File: src/rtl/rgb_timing_gen.sv
// rgb_timing_gen: raster sync/DE/counter generator for the RGB source path; RGB_FRAME_CNT_EN adds the Frame_Cnt output
module rgb_timing_gen #(
    parameter int unsigned H_SYNC   = 44,
    parameter int unsigned H_BP     = 148,
    parameter int unsigned H_ACTIVE = 1920,
    parameter int unsigned H_FP     = 88,
    parameter int unsigned V_SYNC   = 5,
    parameter int unsigned V_BP     = 36,
    parameter int unsigned V_ACTIVE = 1080,
    parameter int unsigned V_FP     = 4
) (
    input  logic        Sys_Clock,
    input  logic        Reset,
    input  logic        Enable,
    output logic        HSA,
    output logic        VSA,
    output logic        DE,
    output logic [15:0] Pixel_Data_Cnt,
    output logic [15:0] Line_Data_Cnt,
    output logic        Frame_Start
`ifdef RGB_FRAME_CNT_EN
    ,
    output logic [15:0] Frame_Cnt
`endif
);
    localparam logic [15:0] H_SYNC_W = 16'(H_SYNC);
    localparam logic [15:0] H_AS     = 16'(H_SYNC + H_BP);
    localparam logic [15:0] H_AE     = 16'(H_SYNC + H_BP + H_ACTIVE);
    localparam logic [15:0] H_LAST   = 16'(H_SYNC + H_BP + H_ACTIVE + H_FP - 1);
    localparam logic [15:0] V_SYNC_W = 16'(V_SYNC);
    localparam logic [15:0] V_AS     = 16'(V_SYNC + V_BP);
    localparam logic [15:0] V_AE     = 16'(V_SYNC + V_BP + V_ACTIVE);
    localparam logic [15:0] V_LAST   = 16'(V_SYNC + V_BP + V_ACTIVE + V_FP - 1);

    logic [15:0] h_q, h_d, v_q, v_d;
    logic        hsa_q, hsa_d, vsa_q, vsa_d, de_q, de_d, fs_q, fs_d;
    logic [15:0] pix_q, pix_d, line_q, line_d;
    logic        h_last, v_last, hs, ha, vs, va, fs;

    // Decode the current raster position and form next counter and output values; Enable low zeroes everything
    always_comb begin
        h_last = h_q == H_LAST;
        v_last = v_q == V_LAST;
        hs     = h_q < H_SYNC_W;
        ha     = h_q >= H_AS && h_q < H_AE;
        vs     = v_q < V_SYNC_W;
        va     = v_q >= V_AS && v_q < V_AE;
        fs     = h_q == 16'd0 && v_q == 16'd0;
        h_d    = !Enable || h_last ? 16'd0 : h_q + 16'd1;
        v_d    = !Enable ? 16'd0 : !h_last ? v_q : v_last ? 16'd0 : v_q + 16'd1;
        hsa_d  = Enable && hs;
        vsa_d  = Enable && vs;
        de_d   = Enable && ha && va;
        fs_d   = Enable && fs;
        pix_d  = Enable && ha ? h_q - H_AS : 16'd0;
        line_d = Enable && va ? v_q - V_AS : 16'd0;
    end

    // Raster counters and registered outputs, one clock behind the counter state
    always_ff @(posedge Sys_Clock or negedge Reset) begin
        if (!Reset) begin
            h_q    <= '0;
            v_q    <= '0;
            hsa_q  <= 1'b0;
            vsa_q  <= 1'b0;
            de_q   <= 1'b0;
            fs_q   <= 1'b0;
            pix_q  <= '0;
            line_q <= '0;
        end else begin
            h_q    <= h_d;
            v_q    <= v_d;
            hsa_q  <= hsa_d;
            vsa_q  <= vsa_d;
            de_q   <= de_d;
            fs_q   <= fs_d;
            pix_q  <= pix_d;
            line_q <= line_d;
        end
    end

    assign HSA            = hsa_q;
    assign VSA            = vsa_q;
    assign DE             = de_q;
    assign Frame_Start    = fs_q;
    assign Pixel_Data_Cnt = pix_q;
    assign Line_Data_Cnt  = line_q;

`ifdef RGB_FRAME_CNT_EN
    logic [15:0] frame_cnt_q, frame_cnt_d;

    // Frame count steps with each Frame_Start and survives Enable low
    always_comb frame_cnt_d = fs_d ? frame_cnt_q + 16'd1 : frame_cnt_q;

    // Frame counter register, cleared only by Reset
    always_ff @(posedge Sys_Clock or negedge Reset) begin
        if (!Reset) frame_cnt_q <= '0;
        else frame_cnt_q <= frame_cnt_d;
    end

    assign Frame_Cnt = frame_cnt_q;
`endif
endmodule

File: config.mk
export PLATFORM = ihp-sg13g2
export DESIGN_NAME = rgb_timing_gen
export DESIGN_NICKNAME = d
export VERILOG_FILES = /design/src/rtl/rgb_timing_gen.sv
export SDC_FILE = /design/constraint.sdc
export NUM_CORES = 1
export LEC_CHECK = 0
export ABC_AREA = 1
export BUFFER_PORTS_ARGS = -buffer_cell sg13g2_buf_2
export CAP_MARGIN = 10
export CELL_PAD_IN_SITES_DETAIL_PLACEMENT = 1
export CELL_PAD_IN_SITES_GLOBAL_PLACEMENT = 2
export CORE_AREA = 18 18 135 138
export DETAILED_ROUTE_END_ITERATION = 8
export DIE_AREA = 0 0 153 156
export PLACE_DENSITY = 0.92
export SLEW_MARGIN = 10
export SYNTH_ARGS = -nofsm -noshare
export SYNTH_HDL_FRONTEND = slang
export SYNTH_SLANG_ARGS = --single-unit
File: constraint.sdc
create_clock -name Sys_Clock -period 1.7 [get_ports Sys_Clock]
set_input_delay 0.34 -clock Sys_Clock [delete_from_list [all_inputs] [get_ports Sys_Clock]]
set_output_delay 0.34 -clock Sys_Clock [all_outputs]
set_load 0.02 [all_outputs]
Yosys cells after proc, flatten, opt, wreduce, memory -nomap -nowiden
Cells that the tools add are included.
Storage, ports and cells
  register bits after elaboration: 68
  bits of input ports: 3
  output and inout port bits: 36
  logic and storage cells: 40
Operators by class
  add/sub/neg operators: 4
  order comparisons: 6
  equal/unequal tests: 3
  muxes and demuxes: 6
  reduce and logical (&&, ||, !) cells: 13
Operators with widths (count)
  16-bit two-way mux: 6
  16-bit by 1-bit adder with 16-bit output (second input constant): 2
  16-bit logical NOT: 2
  16-bit by 11-bit equality test with 1-bit output (second input constant): 1
  16-bit by 12-bit equality test with 1-bit output (second input constant): 1
  16-bit by 6-bit >= comparator with 1-bit output (second input constant): 1
  16-bit by 8-bit >= comparator with 1-bit output (second input constant): 1
  16-bit by 11-bit less-than comparator with 1-bit output (second input constant): 1
  16-bit by 12-bit less-than comparator with 1-bit output (second input constant): 1
  16-bit by 3-bit less-than comparator with 1-bit output (second input constant): 1
  16-bit by 6-bit less-than comparator with 1-bit output (second input constant): 1
  16-bit by 6-bit subtractor with 16-bit output (second input constant): 1
  16-bit by 8-bit subtractor with 16-bit output (second input constant): 1
  1-bit logical AND: 9
  2-bit by 1-bit inequality test with 1-bit output (second input constant): 1
  1-bit logical NOT: 1
  1-bit logical OR: 1

Longest topological paths before layout
Gate-level depths: netlist of the first run.
  word-level depth: 4
  gate-level depth with buffers: 12
  gate-level depth less buffers: 12

Worst setup path before layout of the first run
Ideal clock, no wire load.
  path type: reg2reg
  start: register h_q[0]
  end: register h_q[15]
  library setup time: 0.119 ns
  arrival time: 1.119 ns
  required time: 1.581 ns
  path slack: 0.462 ns
  stages on the path, launching flop included: 10
  path buffers: 0
  clock period less this slack: 1.238 ns
  path through: dfrbpq_1 nand2_2 nor2_2 nand3_1 nor3_2 nand3_1 nor3_2 nand2_2 nand2b_2 nor2b_2
Between the ends
  word-level cells in the longest chain between the ends: 3
  elaborated cells on any way between the ends: 4
  those cells by class: add/sub (1); eq/ne (1); mux (1); reduce/logical (1)
RTL lines
  from (decl): RTL line 35  | logic [15:0] h_q, h_d, v_q, v_d;
  from (signal assigned): RTL line 62  | h_q <= '0;
  from (signal assigned): RTL line 71  | h_q <= h_d;
  parallel branches: the longest is 2 deep, another holds 16-bit by 1-bit adder with 16-bit output
  16-bit two-way mux *: RTL line 49  | h_d = !Enable || h_last ? 16'd0 : h_q + 16'd1;
  via h_d[15]: RTL line 35
Mark *: on every way through the listed nets, which the timed path passes.
A chain may end at the register's enable or synchronous reset.

Worst setup path after layout of the first run
  start: register v_q[0]
  end: register line_q[7] (netlist: Line_Data_Cnt[7])
Between the ends
  word-level cells in the longest chain between the ends: 4
  elaborated cells on any way between the ends: 6
  those cells by class: add/sub (1); order compare (2); mux (1); reduce/logical (2)
RTL lines
  from (decl): RTL line 35
  from (signal assigned): RTL line 72  | v_q <= v_d;
  16-bit by 6-bit >= comparator with 1-bit output / 16-bit by 11-bit less-than comparator with 1-bit output (equally long branches): RTL line 47  | va = v_q >= V_AS && v_q < V_AE;
  1-bit logical AND: RTL line 47
  1-bit logical AND: RTL line 56  | line_d = Enable && va ? v_q - V_AS : 16'd0;
  16-bit two-way mux *: RTL line 56
  via line_d[7]: RTL line 37  | logic [15:0] pix_q, pix_d, line_q, line_d;
  to (signal assigned): RTL line 78  | line_q <= line_d;
  to (decl): RTL line 37
The timed path passes the listed nets; every way through them passes the cells marked *.

==> results of run 1 <==
-- worst max-delay path: cells and delay by family (launching register included) --
kind	cells	cell delay (ps)
AND/OR/NAND/NOR	7	720
flip-flops	1	220
buffers and inverters	2	220
AO/OA/AOI/OAI	2	190
-- through the flow --
stage	area (µm²)	total power [mW]	utilization (%)	hold slack, ps	worst slack, ps
after floorplan	5020	1.91	-	266	462
after global placement	5330	1.94	39.0	281	246
after detailed placement	5330	1.94	39.0	294	216
after CTS	5760	3.07	42.1	205	212
after global routing	5760	3.14	42.1	205	38.7
final	5760	3.04	42.1	212	226
-- cells in the mapped netlist, types with 2 or more instances --
library cell     number
sg13g2_nor2b_1        5
sg13g2_xnor2_1        2
sg13g2_a22oi_1        2
sg13g2_nand4_1        5
sg13g2_nand3_1       18
sg13g2_nand2_2        4
sg13g2_nand2_1       35
sg13g2_a21oi_1       16
sg13g2_buf_1         14
sg13g2_inv_1         44
sg13g2_nor3_1        27
sg13g2_nor3_2         3
sg13g2_nor2_2         4
sg13g2_nor2_1        54
sg13g2_o21ai_1        9
sg13g2_nand2b_1       5
sg13g2_dfrbpq_1      58
sg13g2_nor4_1         5
-- flip-flops by register name, indices dropped and copies added (netlist names) --
| signal | flops |
|---|---|
| v_q | 16 |
| Line_Data_Cnt | 11 |
| HSA | 1 |
| VSA | 1 |
| h_q | 16 |
| DE | 1 |
| Frame_Start | 1 |
| Pixel_Data_Cnt | 11 |
-- power by group through the flow --
stage	clock, mW	sequential, mW	combinational [mW]
final	1.11	1.86	0.0698
after global routing	1.21	1.86	0.0785
after CTS	1.14	1.86	0.0702
after detailed placement	0	1.87	0.0699
after global placement	0	1.87	0.0682
after floorplan	0	1.88	0.0339
-- layout make-up --
type	count	area, µm²
Fill cell	985	7910
Sequential cell	58	2840
Multi-Input combinational cell	200	1750
Timing Repair Buffer	51	425
Clock buffer	17	392
Inverter	45	247
Tie cell	10	72.6
Clock inverter	6	32.7
-- cell usage in the layout, fill, tap and decap left out, types with 3 or more instances in the layout --
master	n
sg13g2_nor3_1	27
sg13g2_tielo	10
sg13g2_nand2b_1	5
sg13g2_buf_1	21
sg13g2_o21ai_1	9
sg13g2_nand2_2	4
sg13g2_nand4_1	5
sg13g2_buf_2	30
sg13g2_nor2_1	54
sg13g2_nor2_2	4
sg13g2_buf_8	16
sg13g2_nor2b_1	5
sg13g2_inv_1	50
sg13g2_a21oi_1	16
sg13g2_dfrbpq_1	58
sg13g2_nand2_1	35
sg13g2_nor3_2	3
sg13g2_nand3_1	18
sg13g2_nor4_1	5
-- per-layer routing --
layer	vias up	routed length, µm
Metal2	996	5100
Metal1	1195	-
Metal5	-	0
Metal4	0	64
Metal3	14	3920
-- cells by family after synthesis --
| logic type | synth area share [%] |
|---|---|
| simple gates | 29.1 |
| buf+inv | 7.22 |
| flops | 57.4 |
| compound gates | 5.31 |
| xor+xnor | 0.879 |
| other cells | 0.147 |
-- final timing paths --
kind	slack [ps]	endpoint	cells past startpoint
min	210	v_q[15]	3
max	230	Line_Data_Cnt[7]	11
min in group asynchronous	260	v_q[12]	1
max reg2reg	230	Line_Data_Cnt[7]	11
min reg2reg	300	h_q[0]	1
max in group asynchronous	1020	Line_Data_Cnt[10]	3
==> results.tsv, run 1 <==
metric	value	unit
run_status	finished, violations left	
violations	fanout limit	
most_used_dff_post_synth	sg13g2_dfrbpq_1	
io_pins	39	
finish.cell_count_without_fillers	387	
tritoncts_clock_tree	done	
post_cts.repair.setup_buffers	0	
ir_drop	9.57	mV
worst_r2r_startpoint	v_q[0]	
hold_class	in2reg	
cts-resized-gates	0	
critical_path_arrival	1680	ps
drv_fanout	1	
setup_viol	0	
globalRouteOverflowTotal	0	
yosys.area.top_type	sg13g2_dfrbpq_1	
vias_in_the_first_global_route	2407	
p_leak	480	nW
path_max_fanout	8	
slew_headroom	90.9	%
synth.yosys.seq_area_share	57.4	%
timing.final.hold_violations	0	
power.share.clock	36.6	%
crit_required	1910	ps
route.antenna.remaining_nets	0	
share_of_final_layout_standard_cells_stronger_than_drive_strength_1	15.8	%
timing.critical_path.mode_cell	sg13g2_nand2_1	
numClockSinks	58	
hp-start	Enable	
grt.metal3_usage	8.29	%
setup_repair_after_global_routing_missed_its_margin	no	
drv_slew	0	
antenna_cells	0	
critical_path_class	reg2reg	
postSynthRegisterBits	58	
crit_chain	nor2_2 > nand2_1 > nand2_1 > inv_1 > nor2_1 > o21ai_1 > nor2_1 > nand2_1 > nand3_1 > buf_1 > a21oi_1	
top_area_cells_in_the_synthesized_netlist	sg13g2_dfrbpq_1 57%, sg13g2_nor2_1 7.9%, sg13g2_nand2_1 5.1%	
timing.clock.skew	6.81	ps
design.die.area	23900	µm²
globalRoute.busiestLayer	Metal2	
ctsHoldBuffers	0	
floorplan.initialDensity	36.2	%
max_freq	0.678	GHz
floorplan.rows	31	
h-tree-depth	4	
place_congestion	0.478	
route.final.wire_length	9080	µm
clock_tree.buffer_depth	2	
maxCapViolCount	0	
grt_start_max_net_pins	17	
port_buffers	28	
avgRoutedWirePerCell	23.5	µm
post-place-cells	364	
core	13700	µm²
clk-insertion-delay-late	330	ps
synthesis.area_per_instance	15.5	µm²
cts-buffers-inserted	17	
areaGrowthSynthToFinish	16.2	%
fin_crit_sh	86.7	%
drtIter0Drc	126	
detailed_placer_s_ending_hpwl	7050	µm
post_synth_num_cell_types	27	
share_comb_of_total_power	2.3	%
yosysWarnings	1	
net-switching-power	0.449	mW
clk_pin_slew	30	ps
grt_util_metal2	15.7	%
gr-usage-all-layers	5.75	%
critPathLaunchType	flop	
finalSetupTns	0	ps
setup.worst_path.start	v_q[0]	
power.density_cell_area	528	nW/µm²
chipHeight	156	µm
vias_per_cell	5.70	
endpoint_kind	flop	
clk_root_buffer_cell	sg13g2_buf_4	
drt_pre_antenna_iters	4	
syn-cell-area	4950	µm²
internal-power	2.59	mW
sequentialPowerShare	61.1	%
timing.critical_path.slowest_cell_delay	220	ps
number_of_antenna_violations_at_the_first_check_in_global_routing	0	
switching_portion_of_total_power	14.8	%
worst_pin_slew	228	ps
grt_pass1_wl	15300	µm
floorplan.tapcells	0	
fin_nets	386	
post-route-min-period	1470	ps
routed-via-count	2205	
drc	0	
die_width	153	µm
syn-instance-count	319	
grt_use_metal4	0.0591	%
synth_top_area_share	57.4	%
crit_path_top_delay_cell	sg13g2_dfrbpq_1	
No activity file was read; power rests on OpenSTA's default activity.
==> run 2, diff against run 1 <==
--- a/config.mk
+++ b/config.mk
@@ -6,7 +6,7 @@
 export NUM_CORES = 1
 export LEC_CHECK = 0
 export ABC_AREA = 1
-export BUFFER_PORTS_ARGS = -buffer_cell sg13g2_buf_2
+export BUFFER_PORTS_ARGS = -buffer_cell sg13g2_buf_4
 export CAP_MARGIN = 10
 export CELL_PAD_IN_SITES_DETAIL_PLACEMENT = 1
 export CELL_PAD_IN_SITES_GLOBAL_PLACEMENT = 2
==> run 2 against run 1 <==
Against the previous run: the flow still finishes with violations (fanout limit); flip-flop and latch count is the same; sequential power is essentially flat; routed wire length is 0.64% lower; non-clock buffer count down 1; largest cell class unchanged; largest power group unchanged; hold slack got worse by 32 ps.
==> results.tsv, run 2 (same netlist as run 1, synthesis figures left out) <==
metric	value	unit
worst_pin_slew	223	ps
timing.final.hold_violations	0	
crit_required	1890	ps
holdWs	180	ps
io_pins	39	
mostFrequentLayoutCell	sg13g2_dfrbpq_1	
power.density_cell_area	517	nW/µm²
path_max_fanout	8	
clk_pin_slew	30	ps
floorplan.tapcells	0	
switching_portion_of_total_power	15.0	%
internal-power	2.59	mW
ir_drop	5.90	mV
cp_num_buf_inv	3	
place_ws	220	ps
fin_nets	385	
slew_headroom	91.1	%
vias_in_the_first_global_route	2431	
clk_root_buffer_cell	sg13g2_buf_4	
drc	0	
critical_path_class	reg2reg	
areaGrowthSynthToFinish	19.2	%
antenna_cells	0	
tritoncts_clock_tree	done	
share_of_final_layout_standard_cells_stronger_than_drive_strength_1	16.1	%
grt_start_max_net_pins	17	
violations	fanout limit	
drt_pre_antenna_iters	4	
p_leak	482	nW
setup_viol	0	
timing.critical_path.max_delay_family	simple AND/OR/NAND/NOR gates	
finalSetupTns	0	ps
run_status	finished, violations left	
post_cts.repair.setup_buffers	0	
timing.clock.skew	4.58	ps
critical_path_arrival	1670	ps
routed-via-count	2250	
drv_slew	0	
numClockSinks	58	
endpoint_kind	flop	
maxCapViolCount	0	
vias_per_cell	5.83	
hold_class	in2reg	
post-route-worst-setup-slack	226	ps
globalRouteOverflowTotal	0	
timing.critical_path.mode_cell	sg13g2_nand2_1	
timing.critical_path.slowest_cell_delay	200	ps
post-route-min-period	1470	ps
cts-resized-gates	0	
place_congestion	0.477	
fin_crit_sh	86.7	%
number_of_antenna_violations_at_the_first_check_in_global_routing	0	
drv_fanout	1	
route.antenna.remaining_nets	0	
fillCellCount	957	
sequentialPowerShare	60.9	%
detailed_placer_s_ending_hpwl	6930	µm
max_freq	0.678	GHz
gr-usage-all-layers	5.71	%
clk-insertion-delay-late	330	ps
clock_tree.buffer_depth	2	
cts-buffers-inserted	17	
chipHeight	156	µm
route.final.wire_length	9030	µm
drtIter0Drc	113	
port_buffers	28	
ctsHoldBuffers	0	
critPathLaunchType	flop	
core	13700	µm²
setup_repair_after_global_routing_missed_its_margin	no	
die_width	153	µm
power.share.clock	36.7	%
floorplan.initialDensity	36.2	%
design.die.area	23900	µm²
final_cell_mix	58 x sg13g2_dfrbpq_1, 54 x sg13g2_nor2_1, 50 x sg13g2_inv_1	
layout_top_registers	h_q x16, v_q x16	
h-tree-depth	4	
avgRoutedWirePerCell	23.4	µm
crit_chain	inv_1 > nand2_1 > nand2_1 > inv_1 > nor2_1 > o21ai_1 > nor2_1 > nand2_1 > nand3_1 > buf_2 > nor3_1	
floorplan.rows	31	
crit_path_top_delay_cell	sg13g2_dfrbpq_1	
net-switching-power	0.458	mW
grt_pass1_wl	15200	µm
share_comb_of_total_power	2.4	%
==> run 2: final timing paths <==
path | slack, ps | endpoint | cells after the start | start
min in group asynchronous | 210 | Pixel_Data_Cnt[9] | 1 | Reset
max in group asynchronous | 1020 | Line_Data_Cnt[6] | 3 | Reset
worst min-delay path | 180 | v_q[12] | 3 | Enable
worst min register to register | 300 | Pixel_Data_Cnt[1] | 1 | h_q[1]
worst max-delay path | 230 | Line_Data_Cnt[10] | 11 | v_q[2]
worst max register to register | 230 | Line_Data_Cnt[10] | 11 | v_q[2]
==> run 2: cell type report <==
cell class / count / area (µm²) / share of cell area (%)
sequential: 58 / 2840 / 48.1
multi-input combinational: 200 / 1750 / 29.6
clock inverter: 6 / 32.7 / 0.553
inverter: 45 / 247 / 4.18
tie: 10 / 72.6 / 1.23
timing repair buffer: 50 / 572 / 9.68
clock buffer: 17 / 392 / 6.64
==> run 2: worst reg2reg max path: cells and delay by family, from the launching register on <==
family | cells | stage delay, ps
AO/OA/AOI/OAI | 1 | 180
buffers and inverters | 3 | 310
flip-flops | 1 | 200
AND/OR/NAND/NOR | 7 | 630
==> run 2: power groups by stage <==
| stage | logic [mW] | registers, mW | clock network, mW |
|---|---|---|---|
| final | 0.0721 | 1.86 | 1.12 |
| after global routing | 0.0809 | 1.86 | 1.22 |
| after CTS | 0.0725 | 1.86 | 1.15 |
| after detailed placement | 0.0719 | 1.88 | 0 |
| after global placement | 0.0703 | 1.87 | 0 |
| after floorplan | 0.0339 | 1.88 | 0 |
==> run 2: routing by layer <==
metal	GRT usage [%]	up-vias	wire length [µm]	share of wire, %
Metal5	0	-	4	0.044
Metal2	15.4	1041	5020	56
Metal4	0	2	63	0.70
Metal1	-	1188	-	-
Metal3	8.38	19	3930	44
==> run 2: per-stage QoR <==
step	instances	instance area, µm²	total power [mW]	util (%)
floorplan	328	5020	1.91	-
global placement	363	5480	1.95	40.1
global route	386	5900	3.16	43.2
CTS	386	5900	3.08	43.2
detailed placement	363	5480	1.95	40.1
finish	386	5900	3.05	43.2
==> run 3, diff against run 2 <==
--- a/config.mk
+++ b/config.mk
@@ -10,10 +10,10 @@
 export CAP_MARGIN = 10
 export CELL_PAD_IN_SITES_DETAIL_PLACEMENT = 1
 export CELL_PAD_IN_SITES_GLOBAL_PLACEMENT = 2
-export CORE_AREA = 18 18 135 138
+export CORE_AREA = 18 18 179 102
 export DETAILED_ROUTE_END_ITERATION = 8
-export DIE_AREA = 0 0 153 156
-export PLACE_DENSITY = 0.92
+export DIE_AREA = 0 0 197 120
+export PLACE_DENSITY = 0.95
 export SLEW_MARGIN = 10
 export SYNTH_ARGS = -nofsm -noshare
 export SYNTH_HDL_FRONTEND = slang
==> constraint.sdc (replaced) <==
create_clock -name Sys_Clock -period 1.76 [get_ports Sys_Clock]
set_input_delay 0.352 -clock Sys_Clock [delete_from_list [all_inputs] [get_ports Sys_Clock]]
set_output_delay 0.352 -clock Sys_Clock [all_outputs]
set_load 0.02 [all_outputs]
==> run 3 against run 2 <==
Against the previous run: the flow still finishes with violations (fanout limit); setup slack worse by 55 ps; critical path depth is the same; clock power is 67% higher; first-iteration DRC count unchanged; register-to-register slack lost 50 ps; die area shrank 0.96%; flip-flop and latch count is the same; via count increased by 2.5%; sequential power fell by 3%; global-route usage up 0.45 points; critical endpoint is now Line_Data_Cnt[3].
==> results.tsv, run 3 (same netlist as run 1, synthesis figures left out) <==
metric	value	unit
violations	fanout limit	
vias_in_the_first_global_route	2452	
power.density_cell_area	597	nW/µm²
clk-insertion-delay-late	290	ps
floorplan.initialDensity	38.9	%
drv_fanout	1	
route.antenna.remaining_nets	0	
post-route-worst-setup-slack	171	ps
metal4_wirelength	141	µm
clk_pin_slew	30	ps
critical_path_arrival	1740	ps
topRoutingLayerUsed	Metal4	
floorplan.tapcells	0	
timing.final.hold_violations	0	
gr-usage-all-layers	6.16	%
route.final.wire_length	10100	µm
timing.clock.skew	7.55	ps
clock_tree.buffer_depth	2	
fillCellCount	851	
place_congestion	0.487	
avgRoutedWirePerCell	26.1	µm
globalRouteOverflowTotal	0	
share_of_final_layout_standard_cells_stronger_than_drive_strength_1	16.1	%
critPathLaunchType	flop	
fin_nets	384	
final_cell_mix	58 x sg13g2_dfrbpq_1, 53 x sg13g2_nor2_1, 50 x sg13g2_inv_1	
drt_pre_antenna_iters	4	
metal3WireLength	4210	µm
port_buffers	28	
place_ws	146	ps
setup_repair_after_global_routing_missed_its_margin	no	
worst_r2r_end	Line_Data_Cnt[3]	
floorplan.rows	21	
depth_of_the_worst_register_to_register_path	11	
numClockSinks	58	
finalSetupTns	0	ps
run_status	finished, violations left	
setup.worst_path.start	v_q[0]	
drv_slew	0	
post-route-min-period	1590	ps
path_max_fanout	8	
grt_pass1_wl	16200	µm
areaGrowthSynthToFinish	26.4	%
drtIter0Drc	113	
maxCapViolCount	0	
endpoint_kind	flop	
max_freq	0.629	GHz
ctsHoldBuffers	0	
drc	0	
detailed_placer_s_ending_hpwl	7570	µm
mostFrequentLayoutCell	sg13g2_dfrbpq_1	
ir_drop	33.1	mV
h-tree-depth	4	
hold_class	in2async	
setup_viol	0	
setup.reg_to_reg.worst_slack	170	ps
worst_r2r_startpoint	v_q[0]	
crit_required	1910	ps
number_of_antenna_violations_at_the_first_check_in_global_routing	0	
routed-via-count	2307	
slew_headroom	86.2	%
fin_crit_sh	90.3	%
io_pins	39	
route.layer.metal2.wl	5700	µm
chipHeight	120	µm
critical_path_class	reg2reg	
vias_per_cell	5.99	
clk_root_buffer_cell	sg13g2_buf_8	
design.die.area	23600	µm²
core	12700	µm²
tritoncts_clock_tree	done	
total_power	3.74	mW
die_width	197	µm
p_leak	410	nW
cts-buffers-inserted	17	
layout_top_registers	h_q x16, v_q x16	
fin_util	49.2	%
antenna_cells	0	
worst_pin_slew	346	ps
grt_start_max_net_pins	17	
run 3: cell count changes in the layout (fill, tap and decap cells not counted):
cell / before / now
sg13g2_nor2_1: 54 / 53
sg13g2_nor2_2: 4 / 5
sg13g2_buf_2: 3 / 1
sg13g2_buf_8: 16 / 1
sg13g2_buf_16: 0 / 16
run 3: report_power, final:
| group | switching [mW] | internal (mW) |
|---|---|---|
| Sequential | 0.00376 | 1.79 |
| Clock | 0.505 | 1.37 |
| Combinational | 0.0511 | 0.0186 |
run 3: worst max path at each step:
| stage | endpoint | slack (ps) | depth (start not counted) |
|---|---|---|---|
| floorplan | h_q[15] | 520 | 9 |
| global placement | Line_Data_Cnt[6] | 210 | 11 |
| detailed placement | Line_Data_Cnt[6] | 150 | 11 |
| CTS | Line_Data_Cnt[6] | 130 | 11 |
| global route | h_q[15] | 6 | 9 |
| finish | Line_Data_Cnt[3] | 170 | 11 |
run 3: what timing repair did:
item                       4_1_cts  5_1_grt
gates resized for setup          0        1
setup buffers                    0        3
setup endpoints to repair        0       11
run 3: layout make-up:
cell class	instances	area (µm²)	area share (%)
Tie cell	10	72.6	1.16
Clock buffer	17	749	12.0
Inverter	45	247	3.94
Timing Repair Buffer	49	568	9.07
Clock inverter	6	32.7	0.522
Multi-Input combinational cell	200	1750	27.9
Sequential cell	58	2840	45.4
run 3: layer usage:
layer | global-route usage [%] | up-vias
Metal1 | - | 1186
Metal2 | 16.8 | 1088
Metal4 | 0 | 0
Metal5 | 0 | -
Metal3 | 8.91 | 33
run 3: metrics by stage:
step / instance area [µm²] / hold WS (ps) / instances
2_1_floorplan: 5020 / 266 / 328
3_3_place_gp: 5450 / 282 / 359
3_5_place_dp: 5450 / 289 / 359
4_1_cts: 6230 / 257 / 382
5_1_grt: 6260 / 266 / 385
6_report: 6260 / 267 / 385
run 3: worst max-delay path, stage by stage, from the launching register on:
cell and delay (ps):
sg13g2_dfrbpq_1 240, sg13g2_nor2_2 90, sg13g2_nand2_1 80, sg13g2_nand2_1 60, sg13g2_inv_1 70, sg13g2_nor2_2 70
sg13g2_o21ai_1 170, sg13g2_nor2_1 110, sg13g2_nand2_1 60, sg13g2_nand3_1 190, sg13g2_buf_1 200, sg13g2_nor3_1 120
